--- src/rtl/uart_stream_source.sv ---
// uart_stream_source: byte source for uart_send.
// Two modes are available. The first sends a wrapping ASCII counting pattern.
// The second echoes bytes from uart_receive, with optional letter case swap.
// Echoed bytes pass through an internal FIFO.
// Optional build macro: UART_STREAM_CRLF_EN inserts CR/LF after each PAT_HI byte
// in pattern mode.
module uart_stream_source #(
    parameter int unsigned PAT_LO  = 48,
    parameter int unsigned PAT_HI  = 57,
    parameter int unsigned FIFO_AW = 4
) (
    input  logic             CLK1,
    input  logic             RST,
    input  logic [1:0]       MODE,
    input  logic [7:0]       RX_DATA,
    input  logic             RX_READY,
    input  logic             SENDER_IDLE,
    output logic [7:0]       TX_DATA,
    output logic             TX_READY,
    output logic [FIFO_AW:0] FIFO_COUNT,
    output logic             OVERFLOW
);

    localparam int unsigned      DEPTH      = 2 ** FIFO_AW;
    localparam logic [7:0]       PAT_LO_B   = 8'(PAT_LO);
    localparam logic [7:0]       PAT_HI_B   = 8'(PAT_HI);
    localparam logic [FIFO_AW:0] FULL_COUNT = (FIFO_AW + 1)'(DEPTH);

    typedef enum logic [1:0] {
        READY,
        SEND,
        WAIT_BUSY,
        WAIT_DONE
    } state_t;

    typedef enum logic [1:0] {
        MODE_OFF  = 2'b00,
        MODE_PAT  = 2'b01,
        MODE_ECHO = 2'b10,
        MODE_SWAP = 2'b11
    } mode_t;

`ifdef UART_STREAM_CRLF_EN
    typedef enum logic [1:0] {
        CRLF_NONE,
        CRLF_CR,
        CRLF_LF
    } crlf_t;

    crlf_t crlf, crlf_n;
`endif

    state_t             state, state_n;
    mode_t              mode_s;
    logic [7:0]         pat;
    logic               load;
    logic               adv_pat;
    logic [7:0]         load_data;

    logic [7:0]         mem [DEPTH];
    logic [FIFO_AW-1:0] wr_ptr, rd_ptr;
    logic [FIFO_AW:0]   count;
    logic               rx_q, push_q;
    logic [7:0]         push_data_q;
    logic               pop, wr_en, full, empty;

    function automatic logic [7:0] swap_case(input logic [7:0] b);
        if ((b >= 8'h41 && b <= 8'h5A) || (b >= 8'h61 && b <= 8'h7A))
            return b ^ 8'h20;
        return b;
    endfunction

    assign mode_s     = mode_t'(MODE);
    assign full       = (count == FULL_COUNT);
    assign empty      = (count == '0);
    // A push into a full FIFO still lands when a pop frees the head slot in the same cycle.
    assign wr_en      = push_q && (!full || pop);
    assign TX_READY   = (state == SEND);
    assign FIFO_COUNT = count;

    // Receive edge detect: register RX_READY and latch the byte, push on the following edge.
    always_ff @(posedge CLK1) begin
        if (RST) begin
            rx_q        <= 1'b0;
            push_q      <= 1'b0;
            push_data_q <= '0;
        end else begin
            rx_q        <= RX_READY;
            push_q      <= RX_READY & ~rx_q;
            push_data_q <= RX_DATA;
        end
    end

    // FIFO storage write.
    always_ff @(posedge CLK1) begin
        if (wr_en)
            mem[wr_ptr] <= push_data_q;
    end

    // FIFO pointers, occupancy and sticky overflow flag.
    always_ff @(posedge CLK1) begin
        if (RST) begin
            wr_ptr   <= '0;
            rd_ptr   <= '0;
            count    <= '0;
            OVERFLOW <= 1'b0;
        end else begin
            if (wr_en)
                wr_ptr <= wr_ptr + 1'b1;
            if (pop)
                rd_ptr <= rd_ptr + 1'b1;
            if (wr_en && !pop)
                count <= count + 1'b1;
            else if (!wr_en && pop)
                count <= count - 1'b1;
            if (push_q && full && !pop)
                OVERFLOW <= 1'b1;
        end
    end

    // Send FSM next-state, byte selection and FIFO pop.
    always_comb begin
        state_n   = state;
        load      = 1'b0;
        adv_pat   = 1'b0;
        pop       = 1'b0;
        load_data = pat;
`ifdef UART_STREAM_CRLF_EN
        crlf_n    = crlf;
`endif
        case (state)
            READY: begin
                if (SENDER_IDLE) begin
`ifdef UART_STREAM_CRLF_EN
                    if (crlf != CRLF_NONE) begin
                        load      = 1'b1;
                        load_data = (crlf == CRLF_CR) ? 8'h0D : 8'h0A;
                        crlf_n    = (crlf == CRLF_CR) ? CRLF_LF : CRLF_NONE;
                    end else begin
`endif
                    case (mode_s)
                        MODE_PAT: begin
                            load      = 1'b1;
                            adv_pat   = 1'b1;
                            load_data = pat;
`ifdef UART_STREAM_CRLF_EN
                            if (pat == PAT_HI_B)
                                crlf_n = CRLF_CR;
`endif
                        end
                        MODE_ECHO: begin
                            if (!empty) begin
                                load      = 1'b1;
                                pop       = 1'b1;
                                load_data = mem[rd_ptr];
                            end
                        end
                        MODE_SWAP: begin
                            if (!empty) begin
                                load      = 1'b1;
                                pop       = 1'b1;
                                load_data = swap_case(mem[rd_ptr]);
                            end
                        end
                        MODE_OFF: ;
                    endcase
`ifdef UART_STREAM_CRLF_EN
                    end
`endif
                end
                if (load)
                    state_n = SEND;
            end
            SEND:      state_n = WAIT_BUSY;
            WAIT_BUSY: if (!SENDER_IDLE) state_n = WAIT_DONE;
            WAIT_DONE: if (SENDER_IDLE) state_n = READY;
            default:   state_n = READY;
        endcase
    end

    // FSM state, output byte and pattern register.
    always_ff @(posedge CLK1) begin
        if (RST) begin
            state   <= READY;
            TX_DATA <= PAT_LO_B;
            pat     <= PAT_LO_B;
`ifdef UART_STREAM_CRLF_EN
            crlf    <= CRLF_NONE;
`endif
        end else begin
            state <= state_n;
            if (load)
                TX_DATA <= load_data;
            if (adv_pat)
                pat <= (pat == PAT_HI_B) ? PAT_LO_B : pat + 8'd1;
`ifdef UART_STREAM_CRLF_EN
            crlf  <= crlf_n;
`endif
        end
    end

endmodule

--- config.mk ---
export PLATFORM = asap7
export DESIGN_NAME = uart_stream_source
export DESIGN_NICKNAME = d
export VERILOG_FILES = /design/src/rtl/uart_stream_source.sv
export SDC_FILE = /design/constraint.sdc
export NUM_CORES = 1
export LEC_CHECK = 0
export CORE_ASPECT_RATIO = 1.5
export CORE_MARGIN = 2
export CORE_UTILIZATION = 30
export CORNER = TC
export DETAILED_ROUTE_END_ITERATION = 16
export DONT_BUFFER_PORTS = 1
export PLACE_DENSITY_LB_ADDON = 0.2
export SLEW_MARGIN = 25
export SYNTH_ARGS = -nofsm -noshare
export SYNTH_HDL_FRONTEND = slang
export SYNTH_SLANG_ARGS = --single-unit
--- constraint.sdc ---
# times in ps, capacitances in fF
create_clock -name CLK1 -period 640 [get_ports CLK1]
set_input_delay 96 -clock CLK1 [delete_from_list [all_inputs] [get_ports CLK1]]
set_output_delay 96 -clock CLK1 [all_outputs]
set_load 2 [all_outputs]
# --- Yosys cells after proc, flatten, opt, wreduce, memory -nomap -nowiden ---
# Memories as Yosys holds them, arrays and structs flattened. A register that Yosys moved wholly into a read port is not among the register bits.
# Index checks and enable logic that the tools add are counted.
classes:
  add_sub_neg: 5
  n_lt_le_gt_ge: 4
  n_eq_ne: 11
  n_mux: 34
  bitwise: 3
  reduce_logical: 17
ops:
  columns: ["operator", "n"]
  rows:
  - ["8-bit two-way mux", 7]
  - ["1-bit two-way mux", 17]
  - ["8-bit by 7-bit greater-or-equal comparator with 1-bit output (second input constant)", 2]
  - ["8-bit by 7-bit <= comparator with 1-bit output (second input constant)", 2]
  - ["8-bit one-hot mux with 2 select lines", 1]
  - ["5-bit two-way mux", 2]
  - ["4-bit by 1-bit adder with 4-bit output (second input constant)", 2]
  - ["8-bit by 1-bit adder with 8-bit output (second input constant)", 1]
  - ["2-bit equality test (second input constant)", 4]
  - ["8-bit by 6-bit equality test with 1-bit output (second input constant)", 1]
  - ["4-bit two-way mux", 2]
  - ["2-bit one-hot mux with 4 select lines", 1]
  - ["1-bit logical AND", 7]
  - ["2-bit two-way mux", 3]
  - ["2-bit inequality test (second input constant)", 3]
  - ["5-bit by 1-bit adder with 5-bit output (second input constant)", 1]
  - ["5-bit equality test (second input constant)", 1]
  - ["5-bit logical NOT", 1]
  - ["5-bit by 1-bit subtractor with 5-bit output (second input constant)", 1]
  - ["2-bit by 1-bit equality test with 1-bit output (second input constant)", 2]
  - ["1-bit logical NOT", 3]
  - ["3-bit AND reduction", 1]
  - ["2-bit logical NOT", 1]
  - ["1-bit logical OR", 2]
  - ["5 further kinds", 6]
totals:
  reg_bits: 42
  mem_bits_rw: 128
  in_bits: 14
  word_cells: 85
  memories: 1
mem_list:
  columns: ["memory", "depth", "width", "rd", "rd_clocked_by_memory_dff", "wr", "line_no", "source"]
  rows:
  - ["mem", 16, 8, 1, 1, 1, "60", "logic [7:0] mem [DEPTH];"]

# --- Logic depth before layout (Yosys ltp) ---
# Gate-level depths: netlist of run 1.
depth:
  ltp_word: 13
  depth_mapped: 10
  depth_no_buf: 9

# --- Least setup slack after synthesis of run 1 ---
# Ideal clock, no wire load.
synth_path:
  kind: "input to register"
  from: "input port SENDER_IDLE"
  to: "register count[3], in the netlist FIFO_COUNT[3]"
  setup_time_ps: 20.3
  t_arrival_ps: 358.7
  t_required_ps: 619.7
  setup_slack_ps: 261.0
  path_stages: 10
  n_path_buf: 1
  cell_sequence: "NAND3x1 > OA211x2 > OR3x1 > BUFx3 > FAx1 > INVx1 > FAx1 > XOR2x2 > OAI21x1 > AND3x1"
synth_via:
  elab_chain_len: 7
  elab_cells_between_ends: 10
synth_lines:
  columns: ["item", "line_no", "source"]
  rows:
  - ["start, declared", "17", "input logic SENDER_IDLE,"]
  - ["1-bit two-way mux *", "133", "if (SENDER_IDLE) begin"]
  - ["1-bit two-way mux *", "131", "case (state)"]
  - ["1-bit logical OR", "77", "assign wr_en = push_q && (!full || pop);"]
  - ["1-bit logical AND", "77", null]
  - ["1-bit logical NOT", "114", "else if (!wr_en && pop)"]
  - ["1-bit logical AND", "114", null]
  - ["2-bit nonzero test (no source line)", null, null]
  - ["end signal, assigned", "113", "count <= count + 1'b1;"]
  - ["end signal, assigned", "115", "count <= count - 1'b1;"]
  - ["end, declared", "62", "logic [FIFO_AW:0] count;"]
# Every way passes the cells marked *; elsewhere a longest branch is shown, timed or not.
# A chain may end at the register's enable or synchronous reset.

==> results.json, run 1 <==
{
  "yosys-top-cells-count": "DFFHQNx1 (174), NAND2x1 (153), INVx1 (109)",
  "cts_resized": 0,
  "synth.net_count": 938,
  "worst_ir_drop_vdd_v": 0.00259,
  "gr-usage-m2": 0.113,
  "fin_crit_ps": 448,
  "critPathLaunchType": "register",
  "p_leak_nw": 124,
  "fill_cells": 1817,
  "core_um2": 395,
  "yosys.area.top_type": "DFFHQNx1",
  "std_cell_rows": 90,
  "synth_top_area_frac": 0.424,
  "grt_pass1_vias": 6771,
  "root_buffer": "BUFx8",
  "multi_input_area_um2": 58.5,
  "cpLargestDelayFamily": "compound AO/OA/AOI/OAI gates",
  "rr_worst_depth": 7,
  "cp_data_arrival_time_ps": 519,
  "clock_path_buffers": 2,
  "cts_tree": "done",
  "rsz0062_at_grt": "false",
  "yosysWarnings": 1,
  "nets": 905,
  "cp.depth": 7,
  "maxCapViolCount": 0,
  "grt_pass1_wl_um": 3930,
  "firstDrtPassIters": 4,
  "place_ws_ps": 208,
  "critical_path_class": "register to register",
  "gp_congestion": 0.555,
  "fin_ws_ps": 192,
  "cts-buffers-inserted": 17,
  "ys_async_sr_fraction": 0,
  "crit_path_max_incr_delay_ps": 116,
  "grtUsagem3": 0.120,
  "hp-class": "input pin to register",
  "ff_latch_area_um2": 50.8,
  "synth_area_leaders": "DFFHQNx1 (42%), NAND2x1 (11%), OA21x2 (7.8%), OA211x2 (6.9%), AOI21x1 (4.9%)",
  "ys_seq_area_frac": 0.424,
  "drive_gt1_frac": 0.320,
  "syn_area_per_cell_um2": 0.130,
  "finalPower_mw": 0.901,
  "ys_ff_latch": 174,
  "ios": 29,
  "clk_latency_ps": 82,
  "ctsHoldBuffers": 1,
  "port_buffers": 0,
  "status": "finished clean",
  "relSlewSlack": 0.378,
  "grt.busiest_layer": "M3",
  "tightest_slew_ps": 199,
  "final_antenna_net_count": 0,
  "cp.required_ps": 711,
  "yosysMostFrequentCell": "DFFHQNx1",
  "use_m4": 0.0165,
  "initial_core_util": 0.303,
  "die_h_um": 28.5,
  "die_area_um2": 578,
  "final_util": 0.325,
  "final.setup_skew_ps": 8.15,
  "synthesis.area_um2": 120,
  "synthToLayoutAreaGrowth_pct": 7.04,
  "fin_tns_setup_ps": 0,
  "n_antenna_cell": 0,
  "first_iter_violations": 142,
  "grt_max_degree": 55,
  "hold_depth": 1,
  "synthFlopType": "DFFHQNx1",
  "timing.critical_path.buf_inv": 1,
  "vias_per_cell": 6.89,
  "wire_per_inst_um": 2.39,
  "clkTransAtPathRegs_ps": 14,
  "drcViolationCount": 0,
  "hpwl_um": 1870,
  "vias": 7452,
  "synthCells": 922,
  "end_kind": "register",
  "slew_violations": 0,
  "crit_path_frequent_cell": "OA33x2",
  "max_freq_mhz": 2230,
  "wl_um": 2590,
  "period_share": 0.700,
  "ys_types": 34,
  "finalHoldViolations": 0,
  "crit_path_cell_trace": "BUFx10, OA211x2, OA33x2, AND2x2, OR5x1, AND5x1, OA33x2",
  "p_per_area_mw_per_mm2": 7030,
  "worstPathMaxFanout": 54,
  "numClockSinks": 174,
  "grt_overflow": 0,
  "slowest_stage": "DFFHQNx3",
  "die_x_um": 20.3,
  "h-tree-depth": 4,
  "grt_usage": 0.0550,
  "cts_setup_buffers": 0,
  "setup_viol": 0
}
==> worst register-to-register path, stage delays in order, from the launching register on <==
cell      delay, ps
DFFHQNx3        116
BUFx10           75
OA211x2          65
OA33x2           48
AND2x2           28
OR5x1            46
AND5x1           26
OA33x2           35
==> state kept, by name, summed over array words and instances, names as in the netlist, named ones only <==
signal / count
FIFO_COUNT: 5
OVERFLOW: 1
TX_DATA: 8
mem: 128
pat: 8
push_data_q: 8
push_q: 1
rd_ptr: 4
rx_q: 1
state: 2
wr_ptr: 4
==> cell families (layout without fill, tap and decap cells) <==
kind of cell	after synthesis	count (layout)	share of synthesized area
xor gates and xnor gates	9	9	0.0123
buffers and inverters	169	149	0.0880
DFF	174	174	0.424
adders and majority gates	2	2	0.00341
and+or+nand+nor	322	322	0.240
AOI/OAI and AO/OA	246	246	0.233
==> cell usage in the layout, fill, tap and decap left out, types with 6 or more instances in the layout <==
cell type,n
OR4x1,6
OR2x2,13
INVx1,109
BUFx16f,16
NOR2x1,19
OA211x2,71
OA33x2,15
OR3x1,33
AO21x1,9
DFFHQNx1,173
AND3x1,38
OA21x2,91
AOI21x1,50
AND2x2,48
NAND2x1,153
==> power by group <==
part / switching [mW] / leakage [nW] / internal, mW
clock: 0.149 / 11.2 / 0.216
sequential: 0.0254 / 37.9 / 0.365
combinational: 0.0677 / 75.0 / 0.0774
total: 0.242 / 124 / 0.658
==> per-layer routing <==
layer / share of wire / vias up / wire length [um]
M7: 0 / - / 0
M6: 0 / 0 / 0
M5: 0.022 / 2 / 58
M4: 0.050 / 32 / 129
M3: 0.53 / 222 / 1380
M2: 0.39 / 4187 / 1020
M1: - / 3009 / -
==> final timing paths <==
check                              start         end  slack (ps)
worst min register to register      rx_q      push_q          46
worst min-delay path                 RST  TX_DATA[0]          13
worst max-delay path            register  TX_DATA[5]         192
worst max register to register  register  TX_DATA[5]         192
==> area by class of cell <==
class	instances	share of cell area
clock inverter	12	0.0140
sequential	174	0.396
inverter	110	0.0379
multi-input combinational	579	0.456
timing repair buffer	7	0.00694
clock buffer	20	0.0480
tap	180	0.0409
==> stage by stage <==
step / hold WS [ps] / std cells / area [um^2]
after CTS: 3.10 / 1080 / 128
after global routing: 9.25 / 1082 / 128
final: 13.0 / 1082 / 128
after floorplan: 48.3 / 922 / 120
after global placement: 49.4 / 1047 / 120
after detailed placement: 49.9 / 1047 / 120
Power figures use the tool's default switching activity.
==> run 2, diff against run 1 <==
ABC_AREA = 1   (was default)
clock period = 384 ps   (was 640 ps; I/O delays follow)
==> run 2 against run 1 <==
  * The flow now finishes with violations (negative setup slack)
  * Sequential cell count is the same
  * Worst hold slack lost 8.6 ps
  * Register-to-register slack lost 240 ps
  * Largest cell class unchanged
  * Final cell count grew 7.9%
  * Sequential power grew 62%
  * Utilization grew 1.1 points
  * Setup slack lost 240 ps
  * Count of clock-buffer cells in the layout grew 5
  * Routed wire length grew 7.1%
  * First-iteration DRC count shrank 19%
  * Sequential share of layout area shrank 2.3 points
==> results.json, run 2 <==
{
  "status": "complete, but fails checks",
  "violations": "negative setup slack",
  "wl_m2_um": 1080,
  "hpwl_um": 1930,
  "crit_path_cell_trace": "BUFx16f, AND2x4, OAI21x1, OAI21x1, NOR2x1, NOR2x1, AOI21x1, AOI21x1, NAND2x1, AOI21x1, AOI21x1, OAI21x1, NAND2x1",
  "yosysMostFrequentCell": "DFFHQNx1",
  "top_layer": "M5",
  "critPathLaunchType": "register",
  "grt_max_degree": 80,
  "wire_per_inst_um": 2.37,
  "die_h_um": 28.9,
  "final_cell_mix": "DFFHQNx1 (173), NAND2x1 (149), OA21x2 (114)",
  "drive_gt1_frac": 0.287,
  "vias_per_cell": 6.55,
  "die_area_um2": 595,
  "regMostFlops": "mem",
  "clock_path_buffers": 2,
  "slew_violations": 0,
  "maxCapViolCount": 0,
  "finalHoldViolations": 0,
  "wl_m3_um": 1540,
  "cts_setup_buffers": 0,
  "final_antenna_net_count": 0,
  "fin_tns_setup_ps": -43.1,
  "synthesis.area_um2": 124,
  "ys_seq_area_frac": 0.409,
  "grt_pass1_wl_um": 4200,
  "cp_data_arrival_time_ps": 491,
  "relSlewSlack": 0.201,
  "grt_overflow": 0,
  "ys_types": 37,
  "std_cell_rows": 91,
  "grt_usage": 0.0579,
  "nets": 992,
  "layout_commonest_cell": "DFFHQNx1",
  "p_per_area_mw_per_mm2": 10800,
  "syn_area_per_cell_um2": 0.129,
  "setup_viol": 1,
  "crit_path_max_incr_delay_ps": 68,
  "vias": 7656,
  "h-tree-depth": 4,
  "p_leak_nw": 135,
  "synthFlopType": "DFFHQNx1",
  "hp-start": "RST",
  "core_um2": 406,
  "fin_ws_ps": -43.1,
  "rrSetupSlack_ps": -43,
  "cts-buffers-inserted": 17,
  "cts_tree": "done",
  "fill_cells": 1938,
  "whs_endpoint": "TX_DATA[4]",
  "crit_path_frequent_cell": "AOI21x1",
  "synth_top_area_frac": 0.409,
  "finalHoldWorstSlack_ps": 4.34,
  "period_share": 1.11,
  "fin_crit_ps": 427,
  "synthCells": 960,
  "end_kind": "register",
  "slowest_stage": "DFFHQNx2",
  "yosys-top-cells-count": "DFFHQNx1 (174), NAND2x1 (149), OA21x2 (114)",
  "synth.net_count": 976,
  "r2r_end": "TX_DATA[5]",
  "max_freq_mhz": 2340,
  "worst_ir_drop_vdd_v": 0.00620,
  "final.setup_skew_ps": 9.51,
  "critical_path_class": "register to register",
  "clkTransAtPathRegs_ps": 13,
  "ys_async_sr_fraction": 0,
  "m4WireLength_um": 114,
  "rr_worst_depth": 13,
  "yosysWarnings": 1,
  "first_iter_violations": 115,
  "root_buffer": "BUFx8",
  "tightest_slew_ps": 256,
  "largest_reg_flops": 128,
  "synth_area_leaders": "DFFHQNx1 (41%), NAND2x1 (11%), OA21x2 (9.4%), AO21x1 (5.5%), NOR2x1 (5.5%)",
  "grt_pass1_vias": 7189,
  "hp-class": "input pin to register",
  "yosys.area.top_type": "DFFHQNx1",
  "clk_latency_ps": 84,
  "synthToLayoutAreaGrowth_pct": 9.88,
  "firstDrtPassIters": 4,
  "worstPathMaxFanout": 79,
  "cp.required_ps": 448,
  "initial_core_util": 0.305,
  "die_x_um": 20.6,
  "wl_um": 2770,
  "port_buffers": 0,
  "n_antenna_cell": 0,
  "numClockSinks": 174,
  "drcViolationCount": 0,
  "ios": 29,
  "hold_depth": 2,
  "gp_congestion": 0.540,
  "ys_ff_latch": 174
}
==> run 2: final cells by class <==
type,instances,area (um^2),area share
multi-input cells,649,65.1,0.478
repair buffers,51,4.75,0.0349
flip-flops and latches,174,50.8,0.373
clock inverters,4,0.365,0.00268
clock buffers,25,6.20,0.0455
inverters,83,3.70,0.0272
well taps,182,5.31,0.0390
==> run 2: worst max-delay path: cells and delay by family, from the launching register on <==
kind | cells | cell delay (ps)
AO/OA/AOI/OAI | 7 | 104
buffers and inverters | 1 | 34
flip-flops | 1 | 68
AND/OR/NAND/NOR | 5 | 120
==> run 2: stage by stage <==
step | area, um^2 | worst slack [ps] | power [mW] | utilization | cells
3_3_place_gp | 127 | 21.8 | 0.921 | 0.314 | 1119
5_1_grt | 136 | -21.6 | 1.51 | 0.335 | 1168
3_5_place_dp | 127 | 19.8 | 0.921 | 0.314 | 1119
4_1_cts | 135 | 20.7 | 1.48 | 0.334 | 1168
6_report | 136 | -43.1 | 1.47 | 0.335 | 1168
2_1_floorplan | 124 | 41.7 | 0.887 | - | 960
==> run 2: power breakdown <==
group	switching, mW	leakage (nW)	internal, mW	total [mW]
registers	0.0276	37.9	0.603	0.630
clock network	0.222	9.95	0.338	0.560
logic	0.155	87.2	0.128	0.282
==> run 2: kinds of logic (layout without fill, tap and decap cells) <==
group / count (synthesis) / after routing / synth area share
adders and majority gates: 2 / 2 / 0.00329
xor gates and xnor gates: 3 / 3 / 0.00400
and+or+nand+nor: 339 / 339 / 0.252
AOI/OAI and AO/OA: 305 / 305 / 0.261
buffers and inverters: 137 / 163 / 0.0700
DFF: 174 / 174 / 0.409
==> run 2: repair_timing <==
item | 4_1_cts | 5_1_grt
hold buffers | 20 | 0
hold endpoints to repair | 16 | 0
setup endpoints to repair | 0 | 1
resized for setup | 0 | 12
==> run 2: worst max-delay path by stage <==
stage	start	end	cells after the start
3_3_place_gp	state[1]	FIFO_COUNT[4]	12
4_1_cts	register	TX_DATA[5]	13
2_1_floorplan	state[0]	FIFO_COUNT[4]	12
5_1_grt	register	TX_DATA[5]	13
6_report	register	TX_DATA[5]	13
3_5_place_dp	register	TX_DATA[5]	13
==> run 2: layer usage <==
layer / up-vias / global-route usage
M4: 22 / 0.0143
M3: 214 / 0.133
M6: 0 / 0
M7: - / 0
M1: 3144 / -
M2: 4276 / 0.116
M5: 0 / 0.0134
==> run 3, diff against run 2 <==
SETUP_SLACK_MARGIN = 30.0   (was default)
==> run 3 against run 2 <==
  * The flow now finishes without violations
  * First-iteration DRC count fell by 13%
  * Critical endpoint unchanged
  * Non-clock buffer count rose by 23
  * Routed wire length rose by 4.4%
  * Clock skew rose by 0.14 ps
  * Cell area rose by 2.2%
  * Power rose by 1.5%
  * Largest cell class unchanged
  * Setup slack improved by 69 ps
  * Fmax rose by 19%
  * Final cell count rose by 2.0%
  * Die area did not move
==> results.json, run 3 (synthesis gave the netlist of run 2 again) <==
{
  "grt_max_degree": 80,
  "p_sw_mw": 0.411,
  "fill_cells": 1952,
  "clock_path_buffers": 2,
  "finalPower_mw": 1.50,
  "cp.required_ps": 456,
  "synthToLayoutAreaGrowth_pct": 12.3,
  "cts-buffers-inserted": 17,
  "r2r_end": "TX_DATA[5]",
  "slew_violations": 0,
  "wl_um": 2890,
  "crit_end": "TX_DATA[5]",
  "clkTransAtPathRegs_ps": 13,
  "internal_power_mw": 1.08,
  "sw_frac_of_total": 0.275,
  "final-instance-count-excl-fill": 1191,
  "n_antenna_cell": 0,
  "drcViolationCount": 0,
  "initial_core_util": 0.305,
  "status": "finished clean",
  "numClockSinks": 174,
  "die_x_um": 20.6,
  "final.setup_skew_ps": 9.65,
  "largest_reg_flops": 128,
  "first_iter_violations": 100,
  "p_leak_nw": 142,
  "grt_pass1_wl_um": 4200,
  "firstDrtPassIters": 3,
  "final_cell_mix": "DFFHQNx1 (173), NAND2x1 (149), OA21x2 (114)",
  "fin_tns_setup_ps": 0,
  "fin_crit_ps": 358,
  "wire_per_inst_um": 2.43,
  "std_cell_rows": 91,
  "root_buffer": "BUFx8",
  "core_um2": 406,
  "critical_path_class": "register to register",
  "nets": 1015,
  "gp_congestion": 0.540,
  "pwr-share-clk": 0.375,
  "clk_latency_ps": 84,
  "die_h_um": 28.9,
  "multi_input_area_um2": 65.1,
  "wl_m2_um": 1100,
  "grt_usage": 0.0579,
  "critPathLaunchType": "register",
  "setup_viol": 0,
  "grt_pass1_vias": 7195,
  "ff_latch_area_um2": 50.8,
  "rsz0062_at_grt": "true",
  "vias": 7888,
  "drive_gt1_frac": 0.303,
  "hp-start": "RST",
  "die_area_um2": 595,
  "p_per_area_mw_per_mm2": 10700,
  "hp-class": "input pin to register",
  "final_antenna_net_count": 0,
  "finalHoldViolations": 0,
  "final_util": 0.343,
  "placed_cells": 1119,
  "wl_m3_um": 1610,
  "ios": 29,
  "grt_overflow": 0,
  "vias_per_cell": 6.62,
  "tightest_slew_ps": 152,
  "p_comb_frac": 0.204,
  "period_share": 0.932,
  "cp_data_arrival_time_ps": 429,
  "h-tree-depth": 4,
  "m4WireLength_um": 128,
  "end_kind": "register",
  "maxCapViolCount": 0,
  "cts_tree": "done",
  "layout_commonest_cell": "DFFHQNx1",
  "worstPathMaxFanout": 14,
  "finalHoldWorstSlack_ps": 3.98,
  "regMostFlops": "mem",
  "rrSetupSlack_ps": 26,
  "port_buffers": 0,
  "worst_ir_drop_vdd_v": 0.00622,
  "seq_power_share": 0.421,
  "rr_worst_depth": 15,
  "relSlewSlack": 0.526,
  "max_freq_mhz": 2790,
  "hpwl_um": 1930
}
## run 3: per-layer routing
layer | vias up | part of all wire | global-route usage
M7 | - | 0 | 0
M6 | 0 | 0 | 0
M5 | 0 | 0.018 | 0.0134
M4 | 29 | 0.044 | 0.0143
M3 | 219 | 0.56 | 0.134
M2 | 4450 | 0.38 | 0.116
M1 | 3190 | - | -
## run 3: what timing repair did
item                                    4_1_cts  5_1_grt
setup buffers                                 1       19
cloned                                        0        3
hold buffers                                 20        0
endpoints found under the setup margin        4       51
gates resized for setup                       2       13
pin swaps                                     1       11
hold endpoints to repair                     16        0
## run 3: worst max-delay path, cell delays in order (launching register included)
cell and delay [ps]:
DFFHQNx2 62, BUFx3 29, INVx5 22, BUFx3 33, AOI21x1 11, AO21x1 25, NOR2x1 17, NOR2x1 21
NOR2x1 22, NAND2x1 15, AOI21x1 21, NAND2x1 13, AOI21x1 14, AOI21x1 11, OAI21x1 15, NAND2x1 9
## run 3: power by group through the flow
| stage | Sequential (mW) | Combinational [mW] | Clock (mW) |
|---|---|---|---|
| 2_1_floorplan | 0.642 | 0.246 | 0 |
| 6_report | 0.629 | 0.305 | 0.561 |
| 4_1_cts | 0.630 | 0.282 | 0.568 |
| 3_3_place_gp | 0.645 | 0.276 | 0 |
| 3_5_place_dp | 0.645 | 0.276 | 0 |
| 5_1_grt | 0.631 | 0.323 | 0.582 |
## run 3: area by class of cell
type	instances	area share
Clock buffer	25	0.0445
Clock inverter	4	0.00262
Inverter	83	0.0269
Multi-Input combinational cell	649	0.467
Sequential cell	174	0.365
Tap cell	182	0.0381
Timing Repair Buffer	74	0.0559
## run 3: worst min path at each step
stage / slack [ps] / cells past startpoint / endpoint
after floorplan: 50 / 1 / push_q
after global placement: 52 / 1 / push_q
after detailed placement: 52 / 1 / push_q
after CTS: 0.02 / 2 / TX_DATA[4]
after global routing: 2 / 2 / TX_DATA[4]
final: 4 / 2 / TX_DATA[4]
## run 3: stage by stage
step	setup slack, ps	instance area (um^2)
after floorplan	41.7	124
after global placement	21.8	127
after detailed placement	19.8	127
after CTS	23.6	136
after global routing	13.4	139
final	26.1	139
